### src/rtl/gate_tt_identifier.sv
// gate_tt_identifier
// Recovers the identity of a two-input gate by driving all four input vectors
// into it, sampling its output once each vector has settled, and decoding the
// resulting 4-bit truth table into a gate ID.
//   truth_table bit i = sampled probe_out while {probe_a,probe_b} == i
//   gate_id: 0 AND, 1 OR, 2 NAND, 3 NOR, 4 XOR, 5 XNOR, 6 NOT(a), 7 UNKNOWN
// Every output is registered, so the gate under test sees glitch-free probes
// and done rises one cycle after the last vector is captured.
module gate_tt_identifier #(
  parameter int SETTLE_CYCLES = 2,
  parameter int SETTLE_W      = 4
) (
  input  logic       clk,
  input  logic       rst,
  input  logic       start,
  output logic       probe_a,
  output logic       probe_b,
  input  logic       probe_out,
  output logic       busy,
  output logic       done,
  output logic [3:0] truth_table,
  output logic [2:0] gate_id
);

  localparam logic [2:0] ID_AND     = 3'd0;
  localparam logic [2:0] ID_OR      = 3'd1;
  localparam logic [2:0] ID_NAND    = 3'd2;
  localparam logic [2:0] ID_NOR     = 3'd3;
  localparam logic [2:0] ID_XOR     = 3'd4;
  localparam logic [2:0] ID_XNOR    = 3'd5;
  localparam logic [2:0] ID_NOT_A   = 3'd6;
  localparam logic [2:0] ID_UNKNOWN = 3'd7;

  localparam logic [SETTLE_W-1:0] CNT_RELOAD = SETTLE_W'(SETTLE_CYCLES - 1);
  localparam logic [SETTLE_W-1:0] CNT_ONE    = SETTLE_W'(1);
  localparam logic [1:0]          IDX_LAST   = 2'd3;

  typedef enum logic [1:0] {
    ST_IDLE,
    ST_SETTLE,
    ST_REPORT
  } state_t;

  state_t              r_state;
  state_t              w_stateNext;
  logic [1:0]          r_idx;
  logic [1:0]          w_idxNext;
  logic [SETTLE_W-1:0] r_cnt;
  logic [SETTLE_W-1:0] w_cntNext;
  logic [3:0]          r_ttShadow;
  logic [3:0]          w_ttShadowNext;
  logic [3:0]          r_truthTable;
  logic [3:0]          w_truthTableNext;
  logic [2:0]          r_gateId;
  logic [2:0]          w_gateIdNext;
  logic                r_busy;
  logic                w_busyNext;
  logic                r_done;
  logic                w_doneNext;

  // Map a captured truth table onto the gate library IDs; anything that is
  // not one of the known gates (including constant outputs) is UNKNOWN.
  function automatic logic [2:0] decodeTable(input logic [3:0] tt);
    logic [2:0] id;
    case (tt)
      4'b1000: id = ID_AND;
      4'b1110: id = ID_OR;
      4'b0111: id = ID_NAND;
      4'b0001: id = ID_NOR;
      4'b0110: id = ID_XOR;
      4'b1001: id = ID_XNOR;
      4'b0011: id = ID_NOT_A;
      default: id = ID_UNKNOWN;
    endcase
    return id;
  endfunction

  // Next-state and next-output logic: every register holds unless a state
  // below says otherwise, and done defaults low so it can only ever pulse.
  always_comb begin
    w_stateNext      = r_state;
    w_idxNext        = r_idx;
    w_cntNext        = r_cnt;
    w_ttShadowNext   = r_ttShadow;
    w_truthTableNext = r_truthTable;
    w_gateIdNext     = r_gateId;
    w_busyNext       = r_busy;
    w_doneNext       = 1'b0;

    case (r_state)
      ST_IDLE: begin
        w_idxNext = 2'd0;
        if (start) begin
          w_stateNext    = ST_SETTLE;
          w_idxNext      = 2'd0;
          w_cntNext      = CNT_RELOAD;
          w_ttShadowNext = 4'b0000;
          w_busyNext     = 1'b1;
        end
      end

      ST_SETTLE: begin
        if (r_cnt != '0) begin
          w_cntNext = r_cnt - CNT_ONE;
        end else begin
          w_ttShadowNext[r_idx] = probe_out;
          if (r_idx != IDX_LAST) begin
            w_idxNext = r_idx + 2'd1;
            w_cntNext = CNT_RELOAD;
          end else begin
            w_stateNext = ST_REPORT;
          end
        end
      end

      ST_REPORT: begin
        w_truthTableNext = r_ttShadow;
        w_gateIdNext     = decodeTable(r_ttShadow);
        w_doneNext       = 1'b1;
        w_busyNext       = 1'b0;
        w_idxNext        = 2'd0;
        w_stateNext      = ST_IDLE;
      end

      default: begin
        w_stateNext = ST_IDLE;
        w_idxNext   = 2'd0;
        w_busyNext  = 1'b0;
      end
    endcase
  end

  // State and output registers; reset wins over start and aborts any run.
  always_ff @(posedge clk) begin
    if (rst) begin
      r_state      <= ST_IDLE;
      r_idx        <= 2'd0;
      r_cnt        <= '0;
      r_ttShadow   <= 4'b0000;
      r_truthTable <= 4'b0000;
      r_gateId     <= ID_UNKNOWN;
      r_busy       <= 1'b0;
      r_done       <= 1'b0;
    end else begin
      r_state      <= w_stateNext;
      r_idx        <= w_idxNext;
      r_cnt        <= w_cntNext;
      r_ttShadow   <= w_ttShadowNext;
      r_truthTable <= w_truthTableNext;
      r_gateId     <= w_gateIdNext;
      r_busy       <= w_busyNext;
      r_done       <= w_doneNext;
    end
  end

  assign probe_a     = r_idx[1];
  assign probe_b     = r_idx[0];
  assign busy        = r_busy;
  assign done        = r_done;
  assign truth_table = r_truthTable;
  assign gate_id     = r_gateId;

endmodule

### config.mk
export PLATFORM = ihp-sg13g2
export DESIGN_NAME = gate_tt_identifier
export DESIGN_NICKNAME = d
export VERILOG_FILES = /design/src/rtl/gate_tt_identifier.sv
export SDC_FILE = /design/constraint.sdc
export NUM_CORES = 1
export LEC_CHECK = 0
export BUFFER_PORTS_ARGS = -buffer_cell sg13g2_buf_2
export CORE_AREA = 20 20 83 86
export DETAILED_ROUTE_END_ITERATION = 8
export DIE_AREA = 0 0 103 106
export HOLD_SLACK_MARGIN = 0.08
export MAX_ROUTING_LAYER = Metal4
export PLACE_DENSITY_LB_ADDON = 0.2
export SETUP_SLACK_MARGIN = 0.05
export SKIP_CTS_REPAIR_TIMING = 1
export SYNTH_ARGS = -nofsm -noshare
export SYNTH_HDL_FRONTEND = slang
export SYNTH_SLANG_ARGS = --single-unit
### constraint.sdc
create_clock -name clk -period 1.6 [get_ports clk]
set_input_delay 0.32 -clock clk [delete_from_list [all_inputs] [get_ports clk]]
set_output_delay 0.32 -clock clk [all_outputs]
set_load 0.05 [all_outputs]
==> run metrics, run 1 <==
H-tree levels=2; pin count of the biggest net entering global routing=9; PwrDens=417 nW/um2; period utilization=68.9%; crit path time final=1100 ps; part of the power in registers=74.3%; CP Launch Type=register; count leader, synth=dfrbpq_1; Die Width=103 um; drt first-iter violations=a little under 60; post-synth cell types=27; die height=approximately 110 um; gr usage total=between 6 and 7%; P_int=796 uW; worst path bufs/invs=1; outcome=complete, no violations; Ports=15; port bufs=14; CTS root buf=buf_2; Syn Inst Count=121; Worst EP arrival=between 1000 and 1500 ps; max-fanout violation count=0; Crit Path Class=register to register; Starting Density=a little over half; # Taps=0; FF+latch count, synth=21; Vias/cell=5.49; share of the synthesized area in the top cell type=a little over half; deepest clock path buffer count=2; dpl ws=533 ps; Leak=approximately 0.1 uW; hpwl dp=2.42 mm; Final Hold Viols=0; Worst-path clk slew=60 ps; Pre-antenna DRT Iters=4; largest cells by area after synthesis=dfrbpq_1 52%, a21oi_1 8.8%, nand2_1 4.8%; Rows=16; Largest delay share family, worst path=simple AND/OR/NAND/NOR gates; switching part of the total power=16.8%; vias in the first global route=942; Clock Power Share=between 10% and 20%; CP peak stage delay=between 200 and 250 ps; wire length per cell=18.9 um; Global Route Metal2 Usage=between 10% and 20%; fin. max-slew vios=0; Metal3 GRT Util=6.45%; VDD IR-drop max=3360 uV; DIE AREA=10900 um2; grt ovf=0; busiest grt layer=Metal2; DRC violations left=0; Post-Route Setup TNS=0 ps; TritonCTS Buffers=5; Vias=around 910; CTS tree=built; share of cells above drive strength 1=roughly 15%; crit path capture type=register; core footprint=around 3800 um2; Synth top cells by count=21 x dfrbpq_1, 19 x a21oi_1, 13 x nand2_1; antenna cells=0; Worst Path Max Fanout=8; Synth-to-Final Area Change=16.9%; filler instances=between 200 and 250; switching power=~160 uW; final wirelength=3.11 mm; Yosys warning total=1; setup ws final=497 ps; Max-slew headroom=91.4%; combinational share of power=6.9%; Post-Syn Area=1960 um2; CP max-delay cell=dfrbpq_1; WP data required=1670 ps; sequential fraction of the synthesis area=52.4%; max-cap violation count=0; RePlAce Congestion=0.608; Min-Delay Path Class=register to register; unrepaired setup endpoints after global routing=no; Mean Syn Cell Area=about 16 um2; Final nets=168; Overall Power=956 uW; crit-path cells=nor4_2, buf_1, nor2b_2, nand4_1, o21ai_1; Worst Tran Pin Value=~210 ps; FMAX=907 MHz; CTS sink cnt=21; top_reg_cell synth=dfrbpq_1; Clk Latency, worst-skew pair=190 ps; routing usage on Metal4=0%; Min Hold Slack=299 ps; Fin Clk Skew=between 3 and 4 ps; initial antenna violation count=0; setup violators final=0; first-pass GRT wire length=5.35 mm; antenna viol nets, final=0; dominant cell type by area after synthesis=dfrbpq_1
## final cells by class
cell class	instances	area (um2)	share of cell area, %
Sequential cell	21	1030	44.8
Multi-Input combinational cell	85	827	36.0
Timing Repair Buffer	20	171	7.43
Tie cell	21	152	6.64
Inverter	10	54.4	2.37
Clock buffer	5	45.4	1.98
Clock inverter	3	16.3	0.711
## state kept, by name (all words and copies together), names as in the netlist
signal	cells
r_cnt	4
r_ttShadow	4
truth_table	4
gate_id	3
r_idx	2
r_state	2
busy	1
done	1
## worst register-to-register path, stage by stage, from the launching register on
cell,delay (ps)
dfrbpq_1,240
nor4_2,210
buf_1,190
nor2b_2,150
nand4_1,130
o21ai_1,60
## power groups by stage
stage | logic (uW) | clock network (uW) | registers [uW]
3_5_place_dp | 64.3 | 0 | 723
5_1_grt | 73.7 | 209 | 709
4_1_cts | 64.5 | 190 | 709
2_1_floorplan | 46.7 | 0 | 728
3_3_place_gp | 63.2 | 0 | 723
6_report | 65.6 | 181 | 710
## logic make-up after synthesis
kind of cell	Yosys count	share of synthesized area (%)
XOR/XNOR	2	1.48
AND/OR/NAND/NOR	53	25.9
other	1	0.370
buffers and inverters	14	5.08
AO/OA/AOI/OAI	30	14.8
flip-flops	21	52.4
## placed cells by master, fill, tap and decap left out
cell type and instances:
or2_1 2, nand2_1 13, xor2_1 1, and4_1 1
inv_1 13, a21oi_1 19, buf_1 6, a221oi_1 2
buf_2 19, or2_2 1, nand2b_1 4, nor2_2 1
dfrbpq_1 21, o21ai_1 7, nor2_1 8, xnor2_1 1
and2_1 3, nand4_1 5, a21o_1 2, nor3_1 4
nand3b_1 2, nor2b_2 1, tiehi 21, and3_1 3
nor4_2 2, nand3_1 1, nor2b_1 2
## final timing paths
check | start | end | slack [ps] | depth (start not counted)
worst max-delay path | r_cnt[0] | r_ttShadow[0] | 500 | 5
worst min-delay path | busy | busy | 300 | 2
worst max register to register | r_cnt[0] | r_ttShadow[0] | 500 | 5
worst min register to register | busy | busy | 300 | 2
## through the flow
stage                     instances  util (%)  area [um2]
final                           165      60.8        2300
after CTS                       165      60.8        2300
after detailed placement        157      59.2        2230
after global routing            165      60.8        2300
after floorplan                 141         -        2110
after global placement          157      59.2        2230
## layer usage
layer	wire (um)	up-vias	share of wire, %
Metal1	-	495	-
Metal2	1720	390	55
Metal5	0	-	0
Metal4	92	0	3.0
Metal3	1310	21	42
Power figures use the tool's default switching activity.
==> run 2, diff against run 1 <==
- clock period: 1.6 -> 1.1 ns (I/O delays scaled with it)
==> run 2 against run 1 <==
  * Die area did not move
  * Final cell count increased by 1.8%
  * Largest power group unchanged
  * Maximum frequency up 12%
  * Sequential share of layout area decreased by 0.47 points
  * Sequential power up 46%
  * Total power up 47%
  * Clock skew up 8.7 ps
  * Worst hold slack worse by 97 ps
  * Final area grew 1.4%
  * Clock-buffer cell count is the same
  * Register-to-register slack worse by 380 ps
==> run metrics, run 2 (synthesis results as in run 1) <==
RR Startpoint=r_cnt[2]; TritonCTS Buffers=5; port bufs=14; max-cap violation count=0; WL Metal2=1.73 mm; Crit Path Class=register to register; Synth-to-Final Area Change=18.6%; CP max-delay cell=dfrbpq_1; deepest clock path buffer count=2; Clock Power Share=between 10% and 20%; WP data required=1180 ps; Worst EP arrival=1060 ps; most frequent cells in the layout=21 x tiehi, 20 x buf_2, 19 x a21oi_1, 19 x dfrbpq_1; core footprint=between 3000 and 4000 um2; commonest non-fill, non-tap cell in the layout=tiehi; die height=106 um; setup violators final=0; combinational share of power=under 10%; Vias/cell=between 5 and 6; # Taps=0; unrepaired setup endpoints after global routing=no; reg2reg end=r_cnt[3]; Clk Latency, worst-skew pair=210 ps; pin count of the biggest net entering global routing=9; drt first-iter violations=86; wire length per cell=19.2 um; hpwl dp=2.48 mm; Vias=934; Post-Route Setup TNS=0 ps; Metal3 WL=about 1.3 mm; DIE AREA=10900 um2; antenna viol nets, final=0; CTS sink cnt=21; Rows=16; crit path capture type=register; Reg2Reg Depth=5; Worst-path clk slew=~70 ps; Worst Tran Pin Value=approximately 240 ps; VDD IR-drop max=9380 uV; CTS tree=built; hold_sp=probe_out; Leak=0.0992 uW; first-pass GRT wire length=5.34 mm; Worst Path Max Fanout=4; final wirelength=approximately 3.2 mm; reg2reg setup slack=120 ps; hold path depth=3; DP Area=around 2200 um2; post-layout instance area=2330 um2; initial antenna violation count=0; Die Width=103 um; share of cells above drive strength 1=16.7%; switching power=242 uW; H-tree levels=2; DRC violations left=0; P_int=1160 uW; Max Used Layer=Metal4; grt ovf=0; Hold Path Sink=r_ttShadow[0]; worst path bufs/invs=1; part of the power in registers=73.8%; RePlAce Congestion=0.609; max-fanout violation count=0; antenna cells=0; Max-slew headroom=90.6%; crit path time final=a little under 1000 ps; period utilization=89.4%; PwrDens=603 nW/um2; CP peak stage delay=230 ps; gr usage total=6.33%; Final Hold Viols=0; crit-path cells=nor4_2, buf_1, nand2_1, and3_1, nor4_2; outcome=complete, no violations; CTS root buf=buf_2; switching part of the total power=about 17%; Min-Delay Path Class=primary input to register; Ports=15; Most Frequent Cell on Critical Path=nor4_2; FMAX=1020 MHz; CP Launch Type=register; Starting Density=52.0%; Metal4 WL=156 um; fin. max-slew vios=0; vias in the first global route=955; Final nets=171; Largest delay share family, worst path=simple AND/OR/NAND/NOR gates; Fin Clk Skew=12.7 ps; Pre-antenna DRT Iters=4
run 2: changes by cell type in the layout (fill, tap and decap cells not counted):
cell / delta
dfrbpq_2: +2
nand2b_1: -1
buf_2: +1
nand2b_2: +1
dfrbpq_1: -2
buf_1: +2
run 2: worst max path at each step:
stage	start	cells after the start	slack, ps	to
floorplan	r_idx[0]	4	180	r_cnt[3]
global placement	r_cnt[0]	5	90	r_ttShadow[2]
detailed placement	r_cnt[0]	5	50	r_ttShadow[2]
CTS	r_cnt[0]	5	10	r_ttShadow[2]
global route	r_cnt[1]	5	30	r_cnt[1]
finish	r_cnt[2]	5	120	r_cnt[3]
run 2: area by class of cell:
cell class                      count  area [um2]
Inverter                           10        54.4
Tie cell                           21         152
Sequential cell                    21        1030
Clock inverter                      3        16.3
Fill cell                         201        1450
Multi-Input combinational cell     85         833
Clock buffer                        5        45.4
Timing Repair Buffer               23         194
run 2: power groups by stage:
stage | Sequential, uW | Clock [uW] | Combinational, uW
2_1_floorplan | 1060 | 0 | 67.9
3_3_place_gp | 1050 | 0 | 93.4
3_5_place_dp | 1050 | 0 | 94.5
4_1_cts | 1030 | 278 | 95.1
5_1_grt | 1030 | 312 | 112
6_report | 1040 | 268 | 100
run 2: metal layers:
layer / GRT usage (%) / vias up
Metal4: 0 / 0
Metal5: - / -
Metal2: 12.0 / 393
Metal3: 6.78 / 37
Metal1: - / 504
run 2: tightest hold or removal path: stages:
cell,delay (ps)
buf_2,70
nand4_1,50
o21ai_1,40
run 2: through the flow:
step           setup slack [ps]  total power, uW  cells  hold WS (ps)  util (%)
2_1_floorplan               184             1130    141           260         -
3_3_place_gp               89.0             1150    158           273      59.4
3_5_place_dp               48.3             1150    158           281      59.4
4_1_cts                    13.9             1410    166           193      61.0
5_1_grt                    26.0             1460    168           183      61.7
6_report                    117             1400    168           202      61.7
